## src/rtl/sync_fifo_pkg.sv

```systemverilog
// Shared constants and helpers for the sync_fifo_v2 buffer and its users.
package sync_fifo_pkg;

  // Read-mode selectors for the FWFT parameter
  localparam int FIFO_MODE_REG  = 0;
  localparam int FIFO_MODE_FWFT = 1;

  // Width needed to hold a fill level in the range 0..depth inclusive
  function automatic int fifo_lvl_wd(input int depth);
    return $clog2(depth + 1);
  endfunction

endpackage

```

## src/rtl/fifo_mem.sv

```systemverilog
// Simple dual-port storage: synchronous write, asynchronous read, contents not reset.
module fifo_mem #(
  parameter int DATA_WD = 8,
  parameter int DEPTH   = 16,
  parameter int ADDR_WD = $clog2(DEPTH)
) (
  input  logic               clk,
  input  logic               wr_en_i,
  input  logic [ADDR_WD-1:0] wr_addr_i,
  input  logic [DATA_WD-1:0] wr_data_i,
  input  logic [ADDR_WD-1:0] rd_addr_i,
  output logic [DATA_WD-1:0] rd_data_o
);

  logic [DATA_WD-1:0] mem_q [DEPTH];

  // Store the incoming word at the write address
  always_ff @(posedge clk) begin
    if (wr_en_i) begin
      mem_q[wr_addr_i] <= wr_data_i;
    end
  end

  assign rd_data_o = mem_q[rd_addr_i];

endmodule

```

## src/rtl/sync_fifo_v2.sv

```systemverilog
// Single-clock FIFO with registered or fall-through read, programmable
// almost-full/almost-empty thresholds, flush and sticky error flags.
// Depth may be any value >= 2; pointers wrap by explicit compare.
module sync_fifo_v2
  import sync_fifo_pkg::*;
#(
  parameter int DATA_WD = 8,
  parameter int DEPTH   = 16,
  parameter int FWFT    = FIFO_MODE_REG,
  parameter int LVL_WD  = fifo_lvl_wd(DEPTH)
) (
  input  logic               clk,
  input  logic               rst,
  input  logic               wr_en,
  input  logic [DATA_WD-1:0] wr_data,
  input  logic               rd_en,
  output logic [DATA_WD-1:0] rd_data,
  input  logic               flush,
  input  logic [LVL_WD-1:0]  af_thr,
  input  logic [LVL_WD-1:0]  ae_thr,
  input  logic               clr_err,
  output logic               full,
  output logic               empty,
  output logic               almost_full,
  output logic               almost_empty,
  output logic [LVL_WD-1:0]  level,
  output logic               overflow,
  output logic               underflow
);

  localparam int PTR_WD = $clog2(DEPTH);
  localparam logic [PTR_WD-1:0] PTR_LAST = PTR_WD'(DEPTH - 1);
  localparam logic [LVL_WD-1:0] LVL_FULL = LVL_WD'(DEPTH);

  logic [PTR_WD-1:0]  head_q, head_d;
  logic [PTR_WD-1:0]  tail_q, tail_d;
  logic [LVL_WD-1:0]  level_q, level_d;
  logic               overflow_q, overflow_d;
  logic               underflow_q, underflow_d;
  logic               wr_acc, rd_acc;
  logic [DATA_WD-1:0] mem_rd_data;

  // Flags come straight from the level register, so they describe pre-edge state
  assign full         = (level_q == LVL_FULL);
  assign empty        = (level_q == '0);
  assign almost_full  = (level_q >= af_thr);
  assign almost_empty = (level_q <= ae_thr);
  assign level        = level_q;
  assign overflow     = overflow_q;
  assign underflow    = underflow_q;

  assign wr_acc = wr_en & ~full  & ~flush;
  assign rd_acc = rd_en & ~empty & ~flush;

  fifo_mem #(
    .DATA_WD (DATA_WD),
    .DEPTH   (DEPTH),
    .ADDR_WD (PTR_WD)
  ) u_mem (
    .clk       (clk),
    .wr_en_i   (wr_acc),
    .wr_addr_i (tail_q),
    .wr_data_i (wr_data),
    .rd_addr_i (head_q),
    .rd_data_o (mem_rd_data)
  );

  // Next pointers, level and sticky errors; flush wins over any access
  always_comb begin
    head_d      = head_q;
    tail_d      = tail_q;
    level_d     = level_q;
    overflow_d  = (overflow_q  & ~clr_err) | (wr_en & full  & ~flush);
    underflow_d = (underflow_q & ~clr_err) | (rd_en & empty & ~flush);
    if (flush) begin
      head_d  = '0;
      tail_d  = '0;
      level_d = '0;
    end else begin
      if (wr_acc) begin
        tail_d = (tail_q == PTR_LAST) ? '0 : tail_q + PTR_WD'(1);
      end
      if (rd_acc) begin
        head_d = (head_q == PTR_LAST) ? '0 : head_q + PTR_WD'(1);
      end
      if (wr_acc && !rd_acc) begin
        level_d = level_q + LVL_WD'(1);
      end else if (rd_acc && !wr_acc) begin
        level_d = level_q - LVL_WD'(1);
      end
    end
  end

  // Control state registers
  always_ff @(posedge clk or posedge rst) begin
    if (rst) begin
      head_q      <= '0;
      tail_q      <= '0;
      level_q     <= '0;
      overflow_q  <= 1'b0;
      underflow_q <= 1'b0;
    end else begin
      head_q      <= head_d;
      tail_q      <= tail_d;
      level_q     <= level_d;
      overflow_q  <= overflow_d;
      underflow_q <= underflow_d;
    end
  end

  generate
    if (FWFT == FIFO_MODE_FWFT) begin : g_fwft
      // Head word is presented directly; blank while nothing is stored
      assign rd_data = empty ? '0 : mem_rd_data;
    end else begin : g_reg
      logic [DATA_WD-1:0] rd_data_q, rd_data_d;

      assign rd_data_d = rd_acc ? mem_rd_data : rd_data_q;

      // Capture the popped word; hold it otherwise, flush included
      always_ff @(posedge clk or posedge rst) begin
        if (rst) begin
          rd_data_q <= '0;
        end else begin
          rd_data_q <= rd_data_d;
        end
      end

      assign rd_data = rd_data_q;
    end
  endgenerate

endmodule

```

## config.mk

```make
export PLATFORM = ihp-sg13g2
export DESIGN_NAME = sync_fifo_v2
export DESIGN_NICKNAME = d
export VERILOG_FILES = /design/src/rtl/sync_fifo_pkg.sv /design/src/rtl/fifo_mem.sv /design/src/rtl/sync_fifo_v2.sv
export SDC_FILE = /design/constraint.sdc
export NUM_CORES = 1
export LEC_CHECK = 0
export ABC_AREA = 1
export BUFFER_PORTS_ARGS = -buffer_cell sg13g2_buf_2
export CAP_MARGIN = 20
export CORE_ASPECT_RATIO = 0.8
export CORE_MARGIN = 24
export CORE_UTILIZATION = 47
export DETAILED_ROUTE_END_ITERATION = 10
export PLACE_DENSITY = 0.7
export SETUP_SLACK_MARGIN = 0.5
export SYNTH_ARGS = -nofsm -noshare
export SYNTH_HDL_FRONTEND = slang
export SYNTH_SLANG_ARGS = --single-unit
```

## constraint.sdc

```tcl
create_clock -name clk -period 1.25 [get_ports clk]
set_input_delay 0.25 -clock clk [delete_from_list [all_inputs] [get_ports clk]]
set_output_delay 0.25 -clock clk [all_outputs]
set_load 0.01 [all_outputs]
```

==> flow_summary_export.csv, run 1 <==
group,metric,value,unit
run_status,status,"complete, but fails checks",
run_status,violations,"fanout limit, setup timing",
worst_setup_path,crit_chain,"nor2_2, nand3_1, nand2_2, buf_8, inv_8, nor2_2, buf_1, a21oi_2, nor2_2, inv_2, a21oi_2, o21ai_1, o21ai_1",
clocking,cts.sinks,151,
timing,relSlewSlack,0.894,
detailed_routing,routedLengthmetal2,19.0,mm
synth,synth.distinct_cells,28,
detailed_routing,highest_layer,"Metal5",
final_layout,insertedDiodeCount,0,
detailed_routing,wirelength,36.9,mm
worst_setup_path,cp_slowest_cell,"dfrbpq_2",
detailed_routing,drt-wirelength-per-cell,30.3,um
synth,syn_inst,824,
detailed_routing,vias,7471,
synth,ys_warn_count,1,
clocking,cts_tree,"done",
worst_setup_path,path_buf_inv,4,
detailed_routing,first_iter_violations,590,
timing,min_period,1.47,ns
worst_setup_path,cp-start-kind,"flop",
timing,setup_ws,-0.220,ns
final_layout,drive_above_1_share,0.417,
worst_setup_path,end_kind,"flop",
floorplanning,fp.dieH,199,um
floorplanning,dieWidth,237,um
placed_design,dp_worst_setup_slack,-0.124,ns
pwr,leakage,0.680,uW
detailed_routing,wl_metal3,14.5,mm
timing,maxSlewViolCount,0,
hold_path,min-delay-path-class,"in -> reg",
clocking,cts_buffer_depth,3,
timing,max_slew.worst_pin.slew,0.267,ns
detailed_routing,metal4_length,3.29,mm
pwr,vdd_drop_max,0.0183,V
worst_setup_path,crit_type,"reg -> reg",
timing,grt_setup_unrepaired,"true",
timing,drv_fanout,1,
synth,ys_seq_area_frac,0.552,
global_routing,grt_pass1_vias,7020,
worst_setup_path,required,1.50,ns
detailed_routing,ant_nets,0,
global_routing,grt_max_degree,17,
placed_design,gp_congestion,0.457,
job,cap_violations,0,
timing,max_freq,680,MHz
timing,min_period_over_period,1.18,
global_routing,gr-total-overflow,0,
worst_setup_path,cpMostUsedCell,"nor2_2",
detailed_routing,route.detailed.drc,0,
floorplanning,core-area,0.0278,mm2
global_routing,grtUsageTotal,0.0905,
pwr,finalPower,16700,uW
pwr,pwr_density_cell,806,mW/mm2
timing,finalClockSkew,0.00869,ns
timing,setup_viol,127,
clocking,cts_buffers,49,
synth,syn-mean-instance-area,16.3,um2
floorplanning,taps,0,
worst_setup_path,cpPeakStageDelay,0.20,ns
clocking,htree_num_levels,5,
floorplanning,start_util,0.482,
clocking,clk_pin_slew,0.03,ns
worst_setup_path,crit_fanout,5,
floorplanning,rows,39,
worst_setup_path,cp_top_family,"simple AND/OR/NAND/NOR gates",
floorplanning,die_area,0.0471,mm2
timing,hold_violations,0,
detailed_routing,vias_per_cell,6.13,
final_layout,area_delta_synth_final,54.5,%
detailed_routing,first_pass_iters,5,
final_layout,fin_nets,1236,
global_routing,antenna_found_initial,0,
clocking,cts_root_buffer,"buf_8",
clocking,insertion_delay,0.38,ns
global_routing,grt_pass1_wl,48.9,mm
synth,synth_area,0.0134,mm2
placed_design,portBuffers,42,
timing,setup_tns,-7.36,ns
floorplanning,ios,43,
placed_design,dp.final_hpwl,21.3,mm
synth,synth-seq-cells,151,
worst_setup_path,worst_ep_arrival_time,1.72,ns
kinds of logic after synthesis:
logic type                Yosys count  share of synthesized area
and+or+nand+nor                   275                      0.172
AOI/OAI and AO/OA                 270                      0.193
DFF                               151                      0.552
buffers and inverters             126                     0.0811
xor gates and xnor gates            1                    0.00108
other                               1                   0.000542
cells in the final DEF, fill, tap and decap left out, types with 12 or more instances in the layout:
cell type,n
a21oi_2,85
inv_1,60
a21oi_1,55
buf_16,41
tiehi,128
buf_8,125
nand2_1,38
o21ai_1,102
buf_1,82
a22oi_1,14
nand3_1,49
nand2_2,58
dfrbpq_1,142
nor2_1,12
buf_2,62
nor2_2,87
path summary, 6_finish.rpt:
| check | to | cells past startpoint | startpoint | slack [ns] |
|---|---|---|---|---|
| setup / recovery | level[2] | 13 | level[2] | -0.22 |
| hold / removal | overflow | 2 | clr_err | 0.04 |
| setup reg to reg | level[2] | 13 | level[2] | -0.22 |
| hold reg to reg | u_mem.mem_q[15][1] | 2 | u_mem.mem_q[15][1] | 0.29 |
| max in group asynchronous | level[4] | 3 | rst | 0.80 |
| min in group asynchronous | rd_data[6] | 2 | rst | 0.19 |
timing repair:
item,CTS,global route
gates resized for setup,251,95
pin swaps,59,43
hold buffers,0,0
setup buffers,60,28
setup endpoints to repair,168,170
flip-flops by register name, indices dropped and copies added (netlist names):
signal,flops
rd_data,8
level,5
underflow,1
u_mem.mem_q,128
tail_q,4
overflow,1
head_q,4
layout make-up:
type                       instances  area [um2]
clock inverter                     9        49.0
clock buffer                      49        1500
fill                            1066        7110
tie                              128         929
inverter                          68         459
timing repair buffer             268        4560
multi-input combinational        546        5780
sequential                       151        7410
cells in the mapped netlist, drive strengths merged:
| cell | n | area share |
|---|---|---|
| a21o | 8 | 0.0076 |
| a22oi | 14 | 0.011 |
| nand3 | 49 | 0.033 |
| a221oi | 6 | 0.0065 |
| o21ai | 102 | 0.069 |
| nand3b | 1 | 0.00095 |
| nor3 | 14 | 0.013 |
| nor2 | 99 | 0.058 |
| xnor2 | 1 | 0.0011 |
| inv | 68 | 0.030 |
| nor2b | 11 | 0.0085 |
| buf | 58 | 0.051 |
| nand2b | 5 | 0.0034 |
| tiehi | 1 | 0.00054 |
| nand2 | 96 | 0.056 |
| dfrbpq | 151 | 0.55 |
| a21oi | 140 | 0.098 |
worst reg2reg max path, delay by kind of cell (launching register included):
| family | cells | stage delay (ns) |
|---|---|---|
| AOI/OAI and AO/OA | 4 | 0.24 |
| buffers and inverters | 4 | 0.31 |
| DFF | 1 | 0.20 |
| and+or+nand+nor | 5 | 0.60 |
routing by layer:
metal   vias to the layer above  global-route usage
Metal3                      407               0.141
Metal4                       16             0.00279
Metal5                        -                   0
Metal2                     3493               0.228
Metal1                     3555                   -
power breakdown:
group | internal, uW | switching (uW)
combinational | 1710 | 1720
sequential | 7380 | 299
clock | 3820 | 1770
total | 12900 | 3790
metrics by stage:
stage | hold WS (ns) | cells | instance area (um2) | utilization
floorplan | 0.266 | 951 | 14800 | -
global placement | 0.276 | 1073 | 16000 | 0.577
detailed placement | 0.283 | 1073 | 16000 | 0.577
CTS | 0.00874 | 1191 | 19800 | 0.713
global route | 0.0118 | 1219 | 20700 | 0.744
finish | 0.0373 | 1219 | 20700 | 0.744
(Power assumes the default switching activity.)
==> inputs of run 2 (changes only) <==
CTS_BUF_LIST = sg13g2_buf_2 sg13g2_buf_4 sg13g2_buf_8   (was unset)
==> run 2 against run 1 <==
Against the previous run:
- the flow still finishes with violations (fanout limit, setup timing)
- hold slack improved by 0.055 ns
- sequential share of layout area grew 0.77 points
- non-clock buffer count increased by 1
- first-iteration DRC count rose by 1.4%
- largest cell class unchanged
- highest routed layer unchanged
==> flow_summary_export.csv, run 2 (synthesis results as in run 1) <==
group,metric,value,unit
run_status,status,"complete, but fails checks",
run_status,violations,"fanout limit, setup timing",
clocking,clk_pin_slew,0.03,ns
clocking,cts_root_buffer,"buf_8",
timing,hold_violations,0,
timing,max_slew.worst_pin.slew,0.274,ns
clocking,cts.sinks,151,
clocking,ctsHoldBuffers,0,
placed_design,gp_congestion,0.457,
detailed_routing,ant_nets,0,
floorplanning,dieWidth,237,um
floorplanning,rows,39,
worst_setup_path,endpoint,"level[3]",
timing,setup_ws,-0.257,ns
placed_design,portBuffers,42,
detailed_routing,first_iter_violations,598,
detailed_routing,routedLengthmetal2,18.0,mm
detailed_routing,route.detailed.drc,0,
worst_setup_path,worst_ep_arrival_time,1.71,ns
placed_design,dp.final_hpwl,21.3,mm
detailed_routing,metal4_length,2.03,mm
worst_setup_path,r2r-start,"level[0]",
floorplanning,ios,43,
worst_setup_path,r2r-end,"level[3]",
worst_setup_path,crit_type,"reg -> reg",
final_layout,final.fill_count,1123,
global_routing,grtUsageTotal,0.0881,
job,cap_violations,0,
global_routing,gr-total-overflow,0,
placed_design,placed_cell_area,0.0160,mm2
worst_setup_path,cp-start-kind,"flop",
clocking,htree_num_levels,5,
detailed_routing,wirelength,33.9,mm
worst_setup_path,end_kind,"flop",
global_routing,grt_max_degree,17,
floorplanning,fp.dieH,199,um
detailed_routing,vias,7277,
worst_setup_path,r2r_slack,-0.26,ns
final_layout,final_common_cell,"dfrbpq_1",
timing,finalClockSkew,0.0135,ns
worst_setup_path,r2r_cells,11,
timing,relSlewSlack,0.891,
clocking,cts_buffer_depth,3,
final_layout,top_register,"u_mem.mem_q",
clocking,insertion_delay,0.32,ns
timing,drv_fanout,1,
final_layout,fin_nets,1237,
floorplanning,taps,0,
floorplanning,die_area,0.0471,mm2
timing,timing.hold.ws,0.0927,ns
global_routing,grt_pass1_vias,6978,
final_layout,largest_register_ffs,128,
final_layout,area_delta_synth_final,51.2,%
clocking,cts_buffers,49,
clocking,cts_tree,"done",
detailed_routing,first_pass_iters,5,
timing,max_freq,664,MHz
detailed_routing,highest_layer,"Metal5",
final_layout,final_cell_mix,"dfrbpq_1, buf_8, tiehi",
pwr,pwr_density_cell,760,mW/mm2
timing,min_period_over_period,1.21,
global_routing,grt_pass1_wl,47.7,mm
worst_setup_path,crit_start,"level[0]",
timing,setup_viol,150,
hold_path,min-delay-path-class,"in -> reg",
floorplanning,start_util,0.482,
worst_setup_path,crit_fanout,4,
timing,grt_setup_unrepaired,"true",
floorplanning,core-area,0.0278,mm2
pwr,leakage,0.689,uW
final_layout,insertedDiodeCount,0,
detailed_routing,drt-wirelength-per-cell,27.8,um
final_layout,design_area,0.0203,mm2
timing,min_period,1.51,ns
detailed_routing,wl_metal3,13.8,mm
timing,maxSlewViolCount,0,
global_routing,antenna_found_initial,0,
worst_setup_path,required,1.45,ns
final_layout,drive_above_1_share,0.409,
pwr,vdd_drop_max,0.0182,V
detailed_routing,vias_per_cell,5.96,
==> run 2: changes by cell type in the layout (fill, tap and decap cells not counted), moves of 2 or more <==
cell     previous run  this run
a21oi_1            55        53
a21oi_2            85        87
buf_1              82        88
buf_16             41        27
buf_2              62        65
buf_4               7         9
buf_8             125       129
inv_1              60        62
nand2_1            38        41
nand2_2            58        55
nor2_1             12        15
nor2_2             87        84
nor3_1              5         2
nor3_2              9        12
==> run 2: report_power, final <==
part,internal (uW),total [uW],switching [uW]
clock,2890,4460,1570
sequential,7370,7670,291
combinational,1630,3270,1640
total,11900,15400,3510
==> run 2: per-stage QoR <==
stage,setup TNS (ns),setup WS (ns),util,power (uW),cells
after floorplan,0,0.0249,-,8940,951
after global routing,-22.79,-0.314,0.728,15900,1220
after global placement,-5.44,-0.0940,0.577,9710,1073
after CTS,-0.0746,-0.0235,0.698,14900,1186
after detailed placement,-6.89,-0.124,0.577,9770,1073
final,-11.52,-0.257,0.728,15400,1220
==> run 2: how the worst min path moves through the flow <==
stage | cells after the start | endpoint | slack (ns) | from
final | 2 | overflow | 0.09 | clr_err
after global routing | 2 | overflow | 0.06 | clr_err
after CTS | 2 | overflow | 0.07 | clr_err
after detailed placement | 2 | overflow | 0.28 | overflow
after global placement | 2 | u_mem.mem_q[15][3] | 0.28 | u_mem.mem_q[15][3]
after floorplan | 2 | u_mem.mem_q[15][3] | 0.27 | u_mem.mem_q[15][3]
==> run 2: metal layers <==
metal | track usage | up-vias
Metal2 | 0.217 | 3398
Metal5 | 0 | -
Metal3 | 0.140 | 315
Metal4 | 0.00418 | 2
Metal1 | - | 3562
==> run 2: timing repair <==
item                                    4_1_cts  5_1_grt
setup buffers                                55       34
endpoints found under the setup margin      168      170
endpoints found under the hold margin         0        0
gates resized for setup                     252       79
pin swaps                                    59       28
gates cloned                                  0        0
==> run 2: critical path, cell delays in order (launching register included) <==
cell      delay, ns
dfrbpq_2       0.22
nor2_2         0.09
nand3_1        0.16
nand2_2        0.14
buf_1          0.12
buf_1          0.09
a21oi_2        0.09
a21oi_2        0.10
nor2b_2        0.08
nor3_1         0.15
nand3b_1       0.11
nand2_1        0.05
==> run 2: area by class of cell <==
class | count | area [um2] | area share
inverters | 68 | 452 | 0.0223
multi-input cells | 546 | 5790 | 0.286
tie cells | 128 | 929 | 0.0459
repair buffers | 269 | 4470 | 0.221
clock inverters | 9 | 49.0 | 0.00242
clock buffers | 49 | 1160 | 0.0571
flip-flops and latches | 151 | 7410 | 0.366
==> inputs of run 3 (changes only) <==
BUFFER_PORTS_ARGS = -buffer_cell sg13g2_buf_4   (was -buffer_cell sg13g2_buf_2)
==> run 3 against run 2 <==
Against the previous run:
- the run still ends with fanout limit, setup timing unresolved
- global-route usage grew 0.51 points
- final area rose by 4.0%
- cell count is 2.3% higher
- clock-buffer cell count unchanged
- via count rose by 2.8%
- critical path type unchanged
- register-to-register slack improved by 0.11 ns
- combinational power up 21%
- first-iteration DRC count shrank 20%
- utilization is 2.9 points higher
- clock skew down 0.0025 ns
- routed wire length rose by 7.4%
==> flow_summary_export.csv, run 3 (synthesis results as in run 1) <==
group,metric,value,unit
clocking,ctsHoldBuffers,0,
placed_design,dp_cells,1081,
clocking,cts_buffers,49,
global_routing,grt_pass1_wl,50.4,mm
pwr,power.share.clock,0.277,
worst_setup_path,r2r_cells,13,
placed_design,gp_congestion,0.469,
run_status,violations,"fanout limit, setup timing",
timing,setup_viol,131,
worst_setup_path,worst_ep_arrival_time,1.57,ns
hold_path,min-delay-path-class,"in -> reg",
detailed_routing,vias_per_cell,6.00,
detailed_routing,ant_nets,0,
worst_setup_path,cp-start-kind,"flop",
timing,hold_violations,0,
placed_design,portBuffers,42,
final_layout,area_delta_synth_final,57.2,%
floorplanning,taps,0,
pwr,p_switching,3670,uW
clocking,cts_root_buffer,"buf_8",
timing,setup_ws,-0.142,ns
global_routing,gr-total-overflow,0,
job,cap_violations,0,
detailed_routing,vias,7482,
timing,min_period_over_period,1.11,
worst_setup_path,r2r-end,"level[2]",
run_status,status,"complete, but fails checks",
detailed_routing,drt-wirelength-per-cell,29.2,um
timing,drv_fanout,1,
final_layout,drive_above_1_share,0.443,
final_layout,insertedDiodeCount,0,
detailed_routing,first_iter_violations,477,
floorplanning,ios,43,
floorplanning,rows,39,
clocking,cts_buffer_depth,3,
detailed_routing,first_pass_iters,5,
detailed_routing,route.detailed.drc,0,
global_routing,grt_max_degree,17,
floorplanning,dieWidth,237,um
timing,relSlewSlack,0.893,
final_layout,fin_cells,1248,
clocking,insertion_delay,0.31,ns
pwr,switching_share,0.227,
global_routing,grtUsageTotal,0.0932,
clocking,htree_num_levels,5,
worst_setup_path,end_kind,"flop",
floorplanning,die_area,0.0471,mm2
worst_setup_path,endpoint,"level[2]",
final_layout,final_cell_mix,"buf_8, dfrbpq_1, tiehi",
pwr,leakage,0.668,uW
clocking,clk_pin_slew,0.03,ns
final_layout,design_area,0.0211,mm2
floorplanning,start_util,0.482,
final_layout,largest_register_ffs,128,
timing,min_period,1.39,ns
worst_setup_path,crit_type,"reg -> reg",
worst_setup_path,crit_start,"level[1]",
timing,grt_setup_unrepaired,"true",
placed_design,dp.final_hpwl,22.0,mm
worst_setup_path,crit_fanout,5,
pwr,power_frac_seq,0.478,
worst_setup_path,r2r-start,"level[1]",
global_routing,grt_pass1_vias,7197,
pwr,pwr_density_cell,767,mW/mm2
pwr,vdd_drop_max,0.00894,V
pwr,p_comb_frac,0.246,
global_routing,antenna_found_initial,0,
final_layout,final_common_cell,"buf_8",
timing,max_slew.worst_pin.slew,0.269,ns
placed_design,placed_cell_area,0.0162,mm2
clocking,cts_tree,"done",
floorplanning,fp.dieH,199,um
pwr,power.internal,12500,uW
final_layout,fin_nets,1265,
worst_setup_path,r2r_slack,-0.14,ns
clocking,cts.sinks,151,
worst_setup_path,required,1.43,ns
timing,finalClockSkew,0.0110,ns
timing,max_freq,718,MHz
detailed_routing,wirelength,36.4,mm
timing,maxSlewViolCount,0,
floorplanning,core-area,0.0278,mm2
final_layout,top_register,"u_mem.mem_q",
==> run 3: changes by cell type in the layout (fill, tap and decap cells not counted), sizes merged <==
cell,previous run,this run
buf,318,346
==> run 3: how the worst min path moves through the flow <==
stage / from / endpoint / slack, ns / cells after the start
after floorplan: u_mem.mem_q[15][3] / u_mem.mem_q[15][3] / 0.27 / 2
after global placement: u_mem.mem_q[11][3] / u_mem.mem_q[11][3] / 0.28 / 2
after detailed placement: u_mem.mem_q[15][5] / u_mem.mem_q[15][5] / 0.28 / 2
after CTS: clr_err / overflow / 0.08 / 2
after global routing: clr_err / underflow / 0.09 / 2
final: clr_err / underflow / 0.10 / 2
==> run 3: cell type report <==
cell class	count	area [um2]
Inverter	68	463
Tie cell	128	929
Sequential cell	151	7430
Multi-Input combinational cell	546	5880
Clock buffer	49	1160
Clock inverter	9	49.0
Fill cell	1052	6750
Timing Repair Buffer	297	5170
==> run 3: per-stage QoR <==
step           hold slack (ns)  TNS (ns)  power [uW]  utilization  worst slack, ns
2_1_floorplan            0.266         0        8940            -           0.0249
6_report                 0.103     -6.84       16100        0.757           -0.142
4_1_cts                 0.0830   -0.0978       15500        0.717          -0.0395
3_5_place_dp             0.281     -5.88        9910        0.584           -0.148
5_1_grt                 0.0863    -13.11       16600        0.757           -0.206
3_3_place_gp             0.277     -3.69        9860        0.583          -0.0787
==> run 3: power by group through the flow <==
stage	logic [uW]	clock network [uW]	registers, uW
floorplan	1280	0	7660
global placement	2220	0	7630
detailed placement	2260	0	7650
CTS	3390	4440	7680
global route	4190	4670	7750
finish	3960	4470	7710
==> run 3: critical path, stage by stage, from the launching register on <==
cell      delay [ns]
dfrbpq_2        0.21
nor2_2          0.05
nand2_2         0.04
nor2b_2         0.05
nor2b_2         0.14
buf_8           0.13
inv_8           0.03
nor2_2          0.14
a21oi_2         0.09
nor2_2          0.13
inv_2           0.06
a21oi_2         0.06
o21ai_1         0.07
o21ai_1         0.05
==> run 3: timing repair <==
item	CTS	global route
pin swaps	70	58
endpoints found under the setup margin	168	170
gates resized for setup	297	114
setup buffers	72	37
==> run 3: routing by layer <==
metal | part of all wire | GRT usage | wire length [um]
Metal2 | 0.53 | 0.237 | 19500
Metal3 | 0.39 | 0.141 | 14300
Metal4 | 0.072 | 0.00474 | 2620
Metal5 | 0.00063 | 0 | 23
